<file path="src/rtl/addsub_pkg.sv">
// Shared constants, result-flag record and slice-width helper for the pipelined adder/subtractor.
package addsub_pkg;

  localparam int unsigned DEF_WIDTH   = 8;
  localparam int unsigned DEF_STAGES  = 2;
  localparam int unsigned DEF_SLICE_W = DEF_WIDTH / DEF_STAGES;

  typedef struct packed {
    logic cout;
    logic ovf;
    logic zero;
  } flags_t;

  function automatic int unsigned slice_w(input int unsigned w, input int unsigned s);
    return w / s;
  endfunction

endpackage

</file>
<file path="src/rtl/addsub_slice.sv">
// SW-bit ripple-carry slice with carry-in, carry-out and the carry into its top bit.
module addsub_slice
  import addsub_pkg::*;
#(
  parameter int unsigned SW = DEF_SLICE_W
) (
  input  logic [SW-1:0] a,
  input  logic [SW-1:0] b,
  input  logic          cin,
  output logic [SW-1:0] s,
  output logic          cout,
  output logic          cmsb
);

  logic [SW:0] c;

  always_comb begin
    c    = '0;
    s    = '0;
    c[0] = cin;
    for (int i = 0; i < int'(SW); i++) begin
      s[i]   = a[i] ^ b[i] ^ c[i];
      c[i+1] = (a[i] & b[i]) | (c[i] & (a[i] ^ b[i]));
    end
  end

  assign cout = c[SW];
  assign cmsb = c[SW-1];

endmodule

</file>
<file path="src/rtl/addsub_pipe.sv">
// Pipelined add/sub: one SW-bit slice per stage, carry registered between stages,
// operand and result bits skewed so a whole result leaves together with valid/ready flow.
module addsub_pipe
  import addsub_pkg::*;
#(
  parameter int unsigned WIDTH  = DEF_WIDTH,
  parameter int unsigned STAGES = DEF_STAGES
) (
  input  logic             clk,
  input  logic             rst,
  input  logic             in_valid,
  output logic             in_ready,
  input  logic [WIDTH-1:0] a,
  input  logic [WIDTH-1:0] b,
  input  logic             sub,
  output logic             out_valid,
  input  logic             out_ready,
  output logic [WIDTH-1:0] sum,
  output logic             cout,
  output logic             ovf,
  output logic             zero
);

  localparam int unsigned SW = slice_w(WIDTH, STAGES);

  if (WIDTH < 2 || STAGES < 1 || (WIDTH % STAGES) != 0) begin : g_bad_params
    $error("addsub_pipe: WIDTH must be >= 2 and divisible by STAGES >= 1");
  end

  logic             adv;
  logic [WIDTH-1:0] bx;

  logic             v_q [STAGES];
  logic [WIDTH-1:0] a_q [STAGES];
  logic [WIDTH-1:0] b_q [STAGES];
  logic [WIDTH-1:0] s_q [STAGES];
  logic             c_q [STAGES];

  logic [SW-1:0]    sl_a  [STAGES];
  logic [SW-1:0]    sl_b  [STAGES];
  logic [SW-1:0]    sl_s  [STAGES];
  logic             sl_ci [STAGES];
  logic             sl_co [STAGES];
  logic             sl_cm [STAGES];

  logic [WIDTH-1:0] s_nx [STAGES];
  flags_t           fl_nx;
  flags_t           fl_q;

  // Subtraction is a + ~b + 1: invert b up front, carry-in of slice 0 is sub.
  assign bx  = b ^ {WIDTH{sub}};
  assign adv = out_ready | ~v_q[STAGES-1];

  for (genvar k = 0; k < int'(STAGES); k++) begin : g_slice
    addsub_slice #(.SW(SW)) u_slice (
      .a    (sl_a[k]),
      .b    (sl_b[k]),
      .cin  (sl_ci[k]),
      .s    (sl_s[k]),
      .cout (sl_co[k]),
      .cmsb (sl_cm[k])
    );
  end

  // Slice k takes its operand bits from the skew registers of stage k-1.
  always_comb begin
    sl_a[0]  = a[SW-1:0];
    sl_b[0]  = bx[SW-1:0];
    sl_ci[0] = sub;
    for (int k = 1; k < int'(STAGES); k++) begin
      sl_a[k]  = a_q[k-1][k*SW +: SW];
      sl_b[k]  = b_q[k-1][k*SW +: SW];
      sl_ci[k] = c_q[k-1];
    end
  end

  always_comb begin
    s_nx[0]        = '0;
    s_nx[0][SW-1:0] = sl_s[0];
    for (int k = 1; k < int'(STAGES); k++) begin
      s_nx[k]              = s_q[k-1];
      s_nx[k][k*SW +: SW]  = sl_s[k];
    end
    fl_nx.cout = sl_co[STAGES-1];
    fl_nx.ovf  = sl_co[STAGES-1] ^ sl_cm[STAGES-1];
    fl_nx.zero = (s_nx[STAGES-1] == '0);
  end

  // Whole pipeline moves together on adv; bubbles travel as invalid stages.
  always_ff @(posedge clk) begin
    if (rst) begin
      for (int k = 0; k < int'(STAGES); k++) begin
        v_q[k] <= 1'b0;
        a_q[k] <= '0;
        b_q[k] <= '0;
        s_q[k] <= '0;
        c_q[k] <= 1'b0;
      end
      fl_q <= '0;
    end else if (adv) begin
      v_q[0] <= in_valid;
      a_q[0] <= a;
      b_q[0] <= bx;
      s_q[0] <= s_nx[0];
      c_q[0] <= sl_co[0];
      for (int k = 1; k < int'(STAGES); k++) begin
        v_q[k] <= v_q[k-1];
        a_q[k] <= a_q[k-1];
        b_q[k] <= b_q[k-1];
        s_q[k] <= s_nx[k];
        c_q[k] <= sl_co[k];
      end
      fl_q <= fl_nx;
    end
  end

  assign in_ready  = adv;
  assign out_valid = v_q[STAGES-1];
  assign sum       = s_q[STAGES-1];
  assign cout      = fl_q.cout;
  assign ovf       = fl_q.ovf;
  assign zero      = fl_q.zero;

endmodule

</file>
<file path="config.mk">
export PLATFORM = ihp-sg13g2
export DESIGN_NAME = addsub_pipe
export DESIGN_NICKNAME = d
export VERILOG_FILES = /design/src/rtl/addsub_pkg.sv /design/src/rtl/addsub_slice.sv /design/src/rtl/addsub_pipe.sv
export SDC_FILE = /design/constraint.sdc
export NUM_CORES = 1
export LEC_CHECK = 0
export ABC_AREA = 1
export CAP_MARGIN = 10
export CORE_MARGIN = 18
export CORE_UTILIZATION = 45
export CTS_BUF_LIST = sg13g2_buf_8
export CTS_CLUSTER_DIAMETER = 30
export DETAILED_ROUTE_END_ITERATION = 12
export DONT_BUFFER_PORTS = 1
export PLACE_DENSITY = 0.72
export REMOVE_ABC_BUFFERS = 1
export SLEW_MARGIN = 25
export SYNTH_ARGS = -nofsm -noshare
export SYNTH_HDL_FRONTEND = slang
export SYNTH_SLANG_ARGS = --single-unit
</file>
<file path="constraint.sdc">
create_clock -name clk -period 1.1 [get_ports clk]
set_input_delay 0.22 -clock clk [delete_from_list [all_inputs] [get_ports clk]]
set_output_delay 0.22 -clock clk [all_outputs]
set_load 0.1 [all_outputs]
</file>
<file path="ihp-sg13g2_excerpts/config.mk">
# Some lines of ihp-sg13g2/config.mk
# A value set with ?= is a default, which the design's own settings replace.
export DONT_USE_CELLS += \
sg13g2_lgcp_1 \
sg13g2_sighold \
sg13g2_slgcp_1 \
sg13g2_dfrbp_2
export CORE_MARGIN ?= 17.5
export PLACE_DENSITY ?= 0.65
export MIN_ROUTING_LAYER    ?= Metal2
export MAX_ROUTING_LAYER    ?= Metal5
</file>
<file path="ihp-sg13g2_excerpts/tech.lef">
# Some lines of ihp-sg13g2/lef/sg13g2_tech.lef
LAYER Metal1
  TYPE ROUTING ;
  DIRECTION HORIZONTAL ;
  PITCH 0.42 ;
  WIDTH 0.16 ;
END Metal1
LAYER Metal2
  TYPE ROUTING ;
  DIRECTION VERTICAL ;
  PITCH 0.48 ;
  WIDTH 0.20 ;
END Metal2
LAYER Metal3
  TYPE ROUTING ;
  DIRECTION HORIZONTAL ;
  PITCH 0.42 ;
  WIDTH 0.20 ;
END Metal3
LAYER Metal4
  TYPE ROUTING ;
  DIRECTION VERTICAL ;
  PITCH 0.48 ;
  WIDTH 0.20 ;
END Metal4
LAYER Metal5
  TYPE ROUTING ;
  DIRECTION HORIZONTAL ;
  PITCH 0.42 ;
  WIDTH 0.20 ;
END Metal5
# Some lines of ihp-sg13g2/lef/sg13g2_stdcell.lef
SITE CoreSite
  CLASS CORE ;
  SIZE 0.48 BY 3.78 ;
END CoreSite
</file>
<file path="ihp-sg13g2_excerpts/setRC.tcl">
# Some lines of ihp-sg13g2/setRC.tcl
# kohm/um and pF/um, for estimates until the routed wires are extracted.
set_layer_rc -layer Metal2 -resistance 2.53519E-03 -capacitance 1.69121E-04
set_layer_rc -layer Metal3 -resistance 1.54329E-03 -capacitance 1.82832E-04
set_layer_rc -layer Metal4 -resistance 6.31424E-04 -capacitance 1.66454E-04
set_layer_rc -layer Metal5 -resistance 6.84051E-04 -capacitance 8.57431E-05
set_wire_rc -signal -resistance 2.07259E-03 -capacitance 1.73072E-04
set_wire_rc -clock -resistance 2.48603E-03 -capacitance 1.44812E-04
</file>
<file path="ihp-sg13g2_excerpts/cells.lib">
/* An excerpt, not the whole library; the values are those that the flow read. Cells: for some kinds
   of gate, the type with the most total area after synthesis of run 1. Some cells of the worst
   setup path after layout of run 1 are included. Delay tables are given for some arcs of that path.
   The other tables are samples, cut to their first index points. Other cells, attributes and tables
   are omitted. */
/* ihp-sg13g2/lib/sg13g2_stdcell_typ_1p20V_25C.lib */
library (sg13g2_stdcell_typ_1p20V_25C) {
  delay_model : table_lookup;
  capacitive_load_unit (1,pf);
  leakage_power_unit : "1pW";
  time_unit : "1ns";
  voltage_unit : "1V";
  nom_temperature : 25;
  nom_voltage : 1.2;
  operating_conditions (sg13g2_stdcell_typ_1p20V_25C) {
    process : 1;
    temperature : 25;
    voltage : 1.2;
  }
  lu_table_template (TIMING_DELAY_7x7ds1) {
    variable_1 : input_net_transition;
    variable_2 : total_output_net_capacitance;
  }
  power_lut_template (passive_POWER_7x1ds1) {
    variable_1 : input_transition_time;
  }
  cell (sg13g2_dfrbpq_1) {
    area : 48.9888;
    cell_leakage_power : 510.516;
    pin (Q) {
      direction : "output";
      function : "IQ";
      max_capacitance : 0.3;
    }
    pin (CLK) {
      direction : "input";
      capacitance : 0.00276968;
      rise_capacitance : 0.00296935;
      fall_capacitance : 0.00253673;
      internal_power () {
        rise_power (passive_POWER_7x1ds1) {
          index_1 ("0.0186, 0.0966, 0.174");
          values ( \
            "0.0110468, 0.0106605, 0.0106869" \
          );
        }
      }
    }
    pin (D) {
      direction : "input";
      capacitance : 0.00141962;
      rise_capacitance : 0.00140953;
      fall_capacitance : 0.00142972;
    }
    pin (RESET_B) {
      direction : "input";
      capacitance : 0.00508666;
      rise_capacitance : 0.00509659;
      fall_capacitance : 0.00507838;
    }
    ff (IQ,IQN) {
      clear : "RESET_B'";
      clocked_on : "CLK";
      next_state : "D";
    }
  }
  cell (sg13g2_inv_1) {
    area : 5.4432;
    pin (Y) {
      direction : "output";
      function : "!(A)";
      max_capacitance : 0.3;
      timing () {
        related_pin : "A";
        timing_sense : negative_unate;
        timing_type : combinational;
        cell_fall (TIMING_DELAY_7x7ds1) {
          index_1 ("0.0186, 0.0966, 0.174, 0.3294, 0.6408, 1.263, 2.5074");
          index_2 ("0.001, 0.0234, 0.039, 0.0648, 0.108, 0.18, 0.3");
          values ( \
            "0.0198838, 0.0721482, 0.106608, 0.163526, 0.258838, 0.417664, 0.68239", \
            "0.0396842, 0.11785, 0.155482, 0.21366, 0.309006, 0.467732, 0.732414", \
            "0.0504068, 0.151895, 0.196172, 0.259858, 0.357974, 0.517016, 0.781368", \
            "0.0639681, 0.20284, 0.259958, 0.33725, 0.447722, 0.613551, 0.87889", \
            "0.0825663, 0.278092, 0.355484, 0.457674, 0.59548, 0.788178, 1.07181", \
            "0.10692, 0.382434, 0.493138, 0.633677, 0.820791, 1.06594, 1.40599", \
            "0.138582, 0.518518, 0.678865, 0.883179, 1.1421, 1.4823, 1.92415" \
          );
        }
      }
    }
    pin (A) {
      direction : "input";
      capacitance : 0.00286745;
      rise_capacitance : 0.0029192;
      fall_capacitance : 0.00281571;
    }
  }
  cell (sg13g2_nand2_1) {
    area : 7.2576;
    cell_leakage_power : 81.2456;
    pin (Y) {
      direction : "output";
      function : "!(A*B)";
      max_capacitance : 0.3;
    }
    pin (A) {
      direction : "input";
      capacitance : 0.00288593;
      rise_capacitance : 0.00292764;
      fall_capacitance : 0.00284422;
    }
    pin (B) {
      direction : "input";
      capacitance : 0.00297812;
      rise_capacitance : 0.00309603;
      fall_capacitance : 0.0028602;
    }
  }
  cell (sg13g2_o21ai_1) {
    area : 9.072;
    cell_leakage_power : 126.64;
    pin (Y) {
      direction : "output";
      function : "!((A1+A2)*B1)";
      max_capacitance : 0.3;
      timing () {
        related_pin : "A1";
        timing_sense : negative_unate;
        timing_type : combinational;
        cell_rise (TIMING_DELAY_7x7ds1) {
          index_1 ("0.0186, 0.0966, 0.174, 0.3294, 0.6408, 1.263, 2.5074");
          index_2 ("0.001, 0.0234, 0.039, 0.0648, 0.108, 0.18, 0.3");
          values ( \
            "0.0668415, 0.223627, 0.330984, 0.508018, 0.804765, 1.29807, 2.12143", \
            "0.0953483, 0.256032, 0.363672, 0.540956, 0.837477, 1.33134, 2.15476", \
            "0.113884, 0.283765, 0.391799, 0.569293, 0.86581, 1.36012, 2.18272", \
            "0.14018, 0.334521, 0.447091, 0.626565, 0.923634, 1.41808, 2.24234", \
            "0.177062, 0.419033, 0.545726, 0.737104, 1.04045, 1.5361, 2.35958", \
            "0.230108, 0.545586, 0.69841, 0.92049, 1.25197, 1.76604, 2.59242", \
            "0.311662, 0.729801, 0.929623, 1.20332, 1.59581, 2.17108, 3.04503" \
          );
        }
      }
    }
    pin (A1) {
      direction : "input";
      capacitance : 0.00337155;
      rise_capacitance : 0.00346418;
      fall_capacitance : 0.00327892;
    }
    pin (A2) {
      direction : "input";
      capacitance : 0.0033406;
      rise_capacitance : 0.00352754;
      fall_capacitance : 0.00315366;
    }
    pin (B1) {
      direction : "input";
      capacitance : 0.00320963;
      rise_capacitance : 0.00329962;
      fall_capacitance : 0.00311964;
    }
  }
}
</file>
=== Cells and area after synthesis of run 1, for the excerpt's cell types ===
{| class="wikitable"
|+ Instances and area
! cell !! count !! area of all instances (um2)
|-
| dfrbpq_1 || 26 || 1,273.7
|-
| nand2_1 || 42 || 304.8
|-
| o21ai_1 || 24 || 217.7
|-
| inv_1 || 21 || 114.3
|-
| other types (19) || 52 || 629.6
|-
| all cells || 165 || 2,540.2
|}

=== Cell delays on the worst setup path of the routed design of run 1 ===
With extracted wires. A load is pins plus wire; the timer also models wire resistance, so a delay can differ from the table's value at that load.

* Kind: register to register
* Launch clock arrival: 0.1425 ns

{| class="wikitable"
|+ Arcs
! cell !! timing arc !! transitions !! input wire delay (ns) !! input slew (ns) !! fanout !! load (pF) !! arc delay (ns) !! output arrival (ns)
|-
| dfrbpq_1 || CLK -> Q || rise -> fall || 0.0000 || 0.0282 || 2 || 0.0076 || 0.1751 || 0.3176
|-
| nor2b_2 || B_N -> Y || fall -> fall || 0.0000 || 0.0324 || 2 || 0.0147 || 0.0944 || 0.4120
|-
| nor2_2 || B -> Y || fall -> rise || 0.0002 || 0.0392 || 7 || 0.0336 || 0.1379 || 0.5501
|-
| inv_1 || A -> Y || rise -> fall || 0.0007 || 0.1525 || 8 || 0.0407 || 0.1887 || 0.7396
|-
| buf_2 || A -> X || fall -> fall || 0.0003 || 0.1470 || 7 || 0.0332 || 0.1574 || 0.8973
|-
| o21ai_1 || A1 -> Y || fall -> rise || 0.0002 || 0.0655 || 1 || 0.0042 || 0.1068 || 1.0042
|}

* Data arrival time: 1.0043 ns
* Required time: 1.1120 ns
* Slack: 0.1078 ns

==> results.cfg, run 1 <==
[run_status]
outcome = complete, no violations

[sta]
finClkSkew_ns = 0.00193
slew_headroom = 0.911
setup_tns_ns = 0
max_freq_ghz = 1.01
tightest_slew_ns = 0.224
hold_violations = 0
finalCriticalPeriod_ns = 0.992
hold_ws_ns = 0.128
drv_slew = 0
finalCritPeriodShare = 0.902
drv_fanout = 0
rsz0062_at_grt = false
layout_setup_ws_ns = 0.108
setup_violations = 0

[routing]
metal4_length_um = 28
drc = 0
dr.pass1.iters = 4
drt-metal2-wl_um = 2300
routed_wl_um = 4100
via_per_inst = 4.90
highest_layer = Metal4
wl_per_cell_um = 19.5
drtIter0Drc = 52
metal3_length_um = 1770
vias = 1030
detail-route-antenna-nets = 0

[min_path]
whs_path_depth = 1
hold_path_end = v_q[0][1]
worstHoldStart = rst
hold_path.class = in2reg

[placed_design]
dp_hpwl_um = 3400
io_buffers = 0
place_inst = 203
place_congestion = 0.506
dpl_cell_area_um2 = 2790
post-place-ws_ns = 0.118

[power_and_ir_drop]
p_total_mw = 2.35
leakage_nw = 166
power_density_nw_per_um2 = 807
vdd_drop_max_v = 0.00205

[worst_setup_path]
path_class = reg2reg
crit_path_max_fanout = 8
r2r_cells = 5
reg2reg_from = v_q[0][1]
reg2reg_setup_slack_ns = 0.11
critPathArrivalTime_ns = 1.00
critPathCaptureType = flip-flop
max_stage_delay_ns = 0.19
crit_path_start_kind = flip-flop
r2r-end = b_q[0][6]
path_cells = nor2b_2, nor2_2, inv_1, buf_2, o21ai_1
cp_slowest_cell = inv_1
crit_required_ns = 1.11

[global_routing]
antenna_found_initial = 0
grtUsageTotal = 0.0496
grt_pass1_vias = 1055
grt_max_degree = 9
grt.overflow.total = 0
grt_first_pass_wirelength_um = 6680

[clock_tree]
cts_buffers = 5
htreeDepth = 2
path_clk_slew_ns = 0.03
clk_latency_ns = 0.14
cts_tree = built
postCtsSetupBuffers = 0
ctsResizeCount = 0
cts_buffer_depth = 2
cts_root_buf = buf_8
cts_hold_buf = 0
cts.sinks = 26

[floorplan]
die_x_um = 111
nWellTaps = 0
start_util = 0.472
dieArea_um2 = 12300
ios = 34
die_h_um = 111
num_rows = 19
core_um2 = 5380

[final_layout]
fin_nets = 231
drive_gt1_frac = 0.143
final_cells = 210
fin_area_um2 = 2910
diodes = 0
fillers = 315
area_growth_pct = 14.7
final_util = 0.542

[yosys]
synth_cell_type_count = 23
syn_avg_cell_area_um2 = 15.4
syn-cell-area_um2 = 2540
ys_seq_area_frac = 0.501
ys_ff_latch = 26
syn_inst = 165
yosysWarnings = 1

[flow_run]
cap_viol_max_count = 0
==> state kept, by name, summed over array words and instances, names as in the netlist <==
signal	cells
s_q	12
a_q	4
b_q	4
v_q	2
c_q	1
cout	1
ovf	1
zero	1
==> where the power goes <==
group / total, mW / internal [mW] / switching [mW]
combinational: 0.365 / 0.103 / 0.262
sequential: 1.41 / 1.38 / 0.0313
clock: 0.573 / 0.341 / 0.231
==> cell usage after synthesis <==
| library cell | instances | area [um2] |
|---|---|---|
| nand2_1 | 42 | 305 |
| dfrbpq_1 | 26 | 1270 |
| o21ai_1 | 24 | 218 |
| inv_1 | 21 | 114 |
| xnor2_1 | 11 | 160 |
| nor2_1 | 7 | 50.8 |
| xor2_1 | 6 | 87.1 |
| nand3_1 | 5 | 45.4 |
| nor2_2 | 3 | 32.7 |
| nor2b_1 | 3 | 27.2 |
| a21oi_1 | 2 | 18.1 |
| a21oi_2 | 2 | 29.0 |
| inv_2 | 2 | 14.5 |
| nand2_2 | 2 | 21.8 |
| buf_1 | 1 | 7.26 |
| buf_16 | 1 | 45.4 |
| buf_2 | 1 | 9.07 |
| buf_8 | 1 | 23.6 |
| nand2b_2 | 1 | 14.5 |
| nand3b_1 | 1 | 12.7 |
| nor2b_2 | 1 | 12.7 |
| nor4_1 | 1 | 10.9 |
| tiehi | 1 | 7.26 |
==> final cells by class <==
class / instances / area [um2] / share of cell area
clock buffer: 5 / 118 / 0.0405
clock inverter: 2 / 10.9 / 0.00374
inverter: 23 / 129 / 0.0442
multi-input combinational: 111 / 1050 / 0.359
sequential: 26 / 1270 / 0.437
tie: 26 / 189 / 0.0648
timing repair buffer: 17 / 149 / 0.0511
==> layer usage <==
metal / track usage / vias to the layer above
Metal4: 0 / 0
Metal1: - / 593
Metal3: 0.0728 / 10
Metal5: 0 / -
Metal2: 0.134 / 427
==> cells in the final DEF, fill, tap and decap left out, drive strengths merged <==
master | netlist | routed
nor4 | 1 | 1
tiehi | 1 | 26
nor2 | 10 | 10
inv | 23 | 25
buf | 4 | 22
xnor2 | 11 | 11
o21ai | 24 | 24
nand3b | 1 | 1
xor2 | 6 | 6
nand2b | 1 | 1
nand3 | 5 | 5
nor2b | 4 | 4
nand2 | 44 | 44
a21oi | 4 | 4
dfrbpq | 26 | 26
==> cell families (layout without fill, tap and decap cells) <==
kind of cell    after synthesis  count (layout)  synth area share
buf+inv                      27              47            0.0843
xor+xnor                     17              17            0.0971
simple gates                 66              66             0.210
flops                        26              26             0.501
compound gates               28              28             0.104
other cells                   1              26           0.00286
==> worst max-delay path, delay by kind of cell (launching register included) <==
family | cells | cell delay, ns
simple gates | 2 | 0.23
flops | 1 | 0.18
compound gates | 1 | 0.11
buf+inv | 2 | 0.35
==> how the worst max path moves through the flow <==
stage	from	cells after the start	to
CTS	v_q[0][1]	5	b_q[0][6]
global placement	v_q[0][1]	6	s_q[0][8]
finish	v_q[0][1]	5	b_q[0][6]
detailed placement	v_q[0][1]	5	b_q[0][6]
global route	a_q[0][4]	8	cout
floorplan	v_q[0][1]	5	cout
Note: power is estimated with default switching activity, not from simulation.
==> run 2: changes to the inputs <==
--- a/config.mk
+++ b/config.mk
@@ -6,14 +6,15 @@
 export NUM_CORES = 1
 export LEC_CHECK = 0
 export ABC_AREA = 1
+export BUFFER_PORTS_ARGS = -buffer_cell sg13g2_buf_2
 export CAP_MARGIN = 10
+export CORE_ASPECT_RATIO = 1.4
 export CORE_MARGIN = 18
 export CORE_UTILIZATION = 45
 export CTS_BUF_LIST = sg13g2_buf_8
 export CTS_CLUSTER_DIAMETER = 30
 export DETAILED_ROUTE_END_ITERATION = 12
-export DONT_BUFFER_PORTS = 1
-export PLACE_DENSITY = 0.72
+export PLACE_DENSITY = 0.79
 export REMOVE_ABC_BUFFERS = 1
 export SLEW_MARGIN = 25
 export SYNTH_ARGS = -nofsm -noshare
==> run 2 against run 1 <==
- largest cell class unchanged
- die area rose by 0.63%
- utilization up 2.9 points
- register-to-register slack better by 0.06 ns
- flip-flop and latch count did not move
- worst setup slack gained 0.055 ns
==> results.cfg, run 2 (synthesized netlist as in run 1, its figures left out) <==
[run_status]
outcome = complete, no violations

[final_layout]
fin_area_um2 = 3120
regMostFlops = s_q
largest_reg_flops = 12
area_growth_pct = 22.9
diodes = 0
drive_gt1_frac = 0.209
reg_top3 = s_q x12, a_q x4, b_q x4
final_cell_mix = nand2_1 (42), buf_2 (33), dfrbpq_1 (26), tiehi (26), o21ai_1 (24)
layout_commonest_cell = nand2_1
fin_nets = 255

[floorplan]
ios = 34
die_h_um = 125
num_rows = 23
die_x_um = 99.5
start_util = 0.465
core_um2 = 5470
nWellTaps = 0
dieArea_um2 = 12400

[sta]
setup_violations = 0
rsz0062_at_grt = false
layout_setup_ws_ns = 0.163
max_freq_ghz = 1.07
drv_fanout = 0
setup_tns_ns = 0
slew_headroom = 0.913
finalCriticalPeriod_ns = 0.937
drv_slew = 0
finClkSkew_ns = 0.00215
hold_violations = 0
finalCritPeriodShare = 0.852
tightest_slew_ns = 0.219

[worst_setup_path]
crit_path_start_kind = flip-flop
path_class = reg2reg
crit_required_ns = 1.13
crit_path_max_fanout = 4
critPathCaptureType = flip-flop
critPathArrivalTime_ns = 0.96

[routing]
wl_per_cell_um = 16.4
drtIter0Drc = 45
routed_wl_um = 3840
detail-route-antenna-nets = 0
metal4_length_um = 43
drt-metal2-wl_um = 2350
metal3_length_um = 1450
dr.pass1.iters = 4
via_per_inst = 4.48
vias = 1048
drc = 0

[placed_design]
dp_hpwl_um = 3240
dpl_cell_area_um2 = 2990
post-place-ws_ns = 0.105
place_congestion = 0.473
io_buffers = 33

[clock_tree]
cts_hold_buf = 0
ctsResizeCount = 0
clk_latency_ns = 0.14
path_clk_slew_ns = 0.03
cts.sinks = 26
cts_buffer_depth = 2
cts_buffers = 5
htreeDepth = 2
cts_root_buf = buf_8
cts_tree = built
postCtsSetupBuffers = 0

[flow_run]
cap_viol_max_count = 0

[global_routing]
antenna_found_initial = 0
grt_max_degree = 9
grt_pass1_vias = 1097
grtUsageTotal = 0.0476
grt.overflow.total = 0
grt_first_pass_wirelength_um = 6260

[power_and_ir_drop]
leakage_nw = 153
power_density_nw_per_um2 = 756
vdd_drop_max_v = 0.00608
p_total_mw = 2.36

[min_path]
hold_path.class = in2reg
-- run 2: final timing paths --
path / slack (ns) / cells past startpoint / to / start
worst min-delay path: 0.21 / 2 / v_q[0][1] / rst
worst min register to register: 0.29 / 2 / s_q[0][12] / s_q[0][12]
worst max-delay path: 0.16 / 9 / zero / a_q[0][4]
worst max register to register: 0.16 / 9 / zero / a_q[0][4]
-- run 2: per-layer routing --
layer	part of all wire	up-vias	GRT usage
Metal4	0.011	0	0
Metal5	0	-	0
Metal3	0.38	8	0.0663
Metal2	0.61	392	0.130
Metal1	-	648	-
-- run 2: layout make-up --
type	instances	area, um2
Clock buffer	5	118
Multi-Input combinational cell	111	1050
Sequential cell	26	1270
Timing Repair Buffer	41	357
Clock inverter	2	10.9
Tie cell	26	189
Inverter	23	129
Fill cell	351	2340
-- run 2: through the flow --
step                      hold slack, ns  instances   util
after floorplan                    0.271        186      -
after detailed placement           0.283        227  0.548
final                              0.213        234  0.571
after CTS                          0.209        234  0.571
after global placement             0.277        227  0.548
after global routing               0.204        234  0.571
-- run 2: where the power goes --
| part | switching, mW | internal, mW |
|---|---|---|
| Sequential | 0.0305 | 1.38 |
| Clock | 0.217 | 0.341 |
| Combinational | 0.267 | 0.122 |
-- run 2: worst max-delay path, cell delays in order (launching register included) --
cell	delay, ns
dfrbpq_1	0.21
nor2_1	0.06
o21ai_1	0.12
nand2_1	0.07
nand2_1	0.07
nand2_2	0.06
nand2_2	0.05
xnor2_1	0.09
nand2_1	0.06
nand2_1	0.03
==> run 3: changes to the inputs <==
==> constraint.sdc (replaced) <==
create_clock -name clk -period 0.96 [get_ports clk]
set_input_delay 0.192 -clock clk [delete_from_list [all_inputs] [get_ports clk]]
set_output_delay 0.192 -clock clk [all_outputs]
set_load 0.1 [all_outputs]
==> run 3 against run 2 <==
- power is 15% higher
- final area rose by 1.2%
- non-clock buffer count up 1
- first-iteration DRC count is 44% lower
- via count is 1.3% lower
- die area is the same
- clock skew decreased by 0.00092 ns
- combinational power grew 15%
- flip-flop and latch count unchanged
- clock power is 15% higher
- critical path type unchanged
- critical endpoint is now s_q[0][15]
- largest power group unchanged
==> results.cfg, run 3 (synthesized netlist as in run 1, its figures left out) <==
[run_status]
outcome = complete, no violations

[sta]
drv_fanout = 0
hold_ws_ns = 0.189
rsz0062_at_grt = true
finalCritPeriodShare = 0.949
setup_violations = 0
slew_headroom = 0.913
tightest_slew_ns = 0.218
hold_violations = 0
finalCriticalPeriod_ns = 0.911
drv_slew = 0
setup_tns_ns = 0
finClkSkew_ns = 0.00124
layout_setup_ws_ns = 0.0492
max_freq_ghz = 1.10

[routing]
vias = 1034
wl_per_cell_um = 15.1
drc = 0
metal4_length_um = 14
dr.pass1.iters = 4
detail-route-antenna-nets = 0
via_per_inst = 4.40
drtIter0Drc = 25
metal3_length_um = 1420
drt-metal2-wl_um = 2120
routed_wl_um = 3560

[final_layout]
drive_gt1_frac = 0.238
regArea_um2 = 1280
reg_top3 = s_q x12, a_q x4, b_q x4
area_growth_pct = 24.4
largest_reg_flops = 12
multi_input_area_um2 = 1050
regMostFlops = s_q
final_cell_mix = nand2_1 (41), buf_2 (34), tiehi (26), o21ai_1 (24), dfrbpq_1 (24)
fillers = 318
diodes = 0
fin_nets = 256
layout_commonest_cell = nand2_1

[clock_tree]
cts_buffers = 5
path_clk_slew_ns = 0.03
postCtsSetupBuffers = 0
cts.sinks = 26
htreeDepth = 2
cts_hold_buf = 0
cts_root_buf = buf_8
cts_tree = built
cts_buffer_depth = 2
clk_latency_ns = 0.14
ctsResizeCount = 0

[global_routing]
grtUsageTotal = 0.0442
grt_pass1_vias = 1089
antenna_found_initial = 0
grt_first_pass_wirelength_um = 5820
grt.overflow.total = 0
grt_max_degree = 9

[worst_setup_path]
crit_family = simple AND/OR/NAND/NOR gates
r2r_cells = 9
critPathCaptureType = flip-flop
path_cells = nor2_2, o21ai_1, nand2_1, nand2_2, nand2_2, nand2_2, xnor2_1, nand2_1, nand2_1
critPathArrivalTime_ns = 0.94
cp_slowest_cell = dfrbpq_2
crit_path_start_kind = flip-flop
reg2reg_setup_slack_ns = 0.05
r2r-end = s_q[0][15]
crit_path_max_fanout = 4
cp-endpoint = s_q[0][15]
max_stage_delay_ns = 0.20
path_class = reg2reg
cp_num_buf_inv = 0
reg2reg_from = a_q[0][4]
crit_required_ns = 0.99
crit_start = a_q[0][4]
cp.depth = 9

[floorplan]
start_util = 0.465
core_um2 = 5470
num_rows = 23
die_x_um = 99.5
die_h_um = 125
dieArea_um2 = 12400
ios = 34
nWellTaps = 0

[power_and_ir_drop]
power_density_nw_per_um2 = 856
p_total_mw = 2.71
vdd_drop_max_v = 0.00672
leakage_nw = 158

[placed_design]
place_congestion = 0.473
dp_hpwl_um = 3040
post-place-ws_ns = -0.00956
io_buffers = 33

[flow_run]
cap_viol_max_count = 0

[min_path]
hold_path.class = in2reg
[run 3: area by class of cell]
| type | count | area share |
|---|---|---|
| Tie cell | 26 | 0.0597 |
| Sequential cell | 26 | 0.404 |
| Clock inverter | 2 | 0.00344 |
| Inverter | 23 | 0.0413 |
| Multi-Input combinational cell | 111 | 0.333 |
| Timing Repair Buffer | 42 | 0.121 |
| Clock buffer | 5 | 0.0373 |
[run 3: layer usage]
layer | vias up | GRT usage | part of all wire
Metal1 | 646 | - | -
Metal2 | 386 | 0.114 | 0.60
Metal3 | 2 | 0.0672 | 0.40
Metal4 | 0 | 0 | 0.0039
Metal5 | - | 0 | 0
[run 3: per-stage QoR]
stage	util	std cells	area, um2
after floorplan	-	186	2640
after global placement	0.552	228	3020
after detailed placement	0.552	228	3020
after CTS	0.576	235	3150
after global routing	0.578	235	3160
final	0.578	235	3160
[run 3: how the worst min path moves through the flow]
stage                            end  cells past startpoint  slack (ns)  startpoint
after floorplan            v_q[0][1]                      1        0.24         rst
after global placement    s_q[0][10]                      2        0.28  s_q[0][10]
after detailed placement   s_q[0][8]                      2        0.28   s_q[0][8]
after CTS                  v_q[0][1]                      2        0.18         rst
after global routing       v_q[0][1]                      2        0.19         rst
final                      v_q[0][1]                      2        0.19         rst
[run 3: power breakdown]
group | internal (mW) | switching [mW]
clock network | 0.390 | 0.248
registers | 1.59 | 0.0328
logic | 0.144 | 0.305
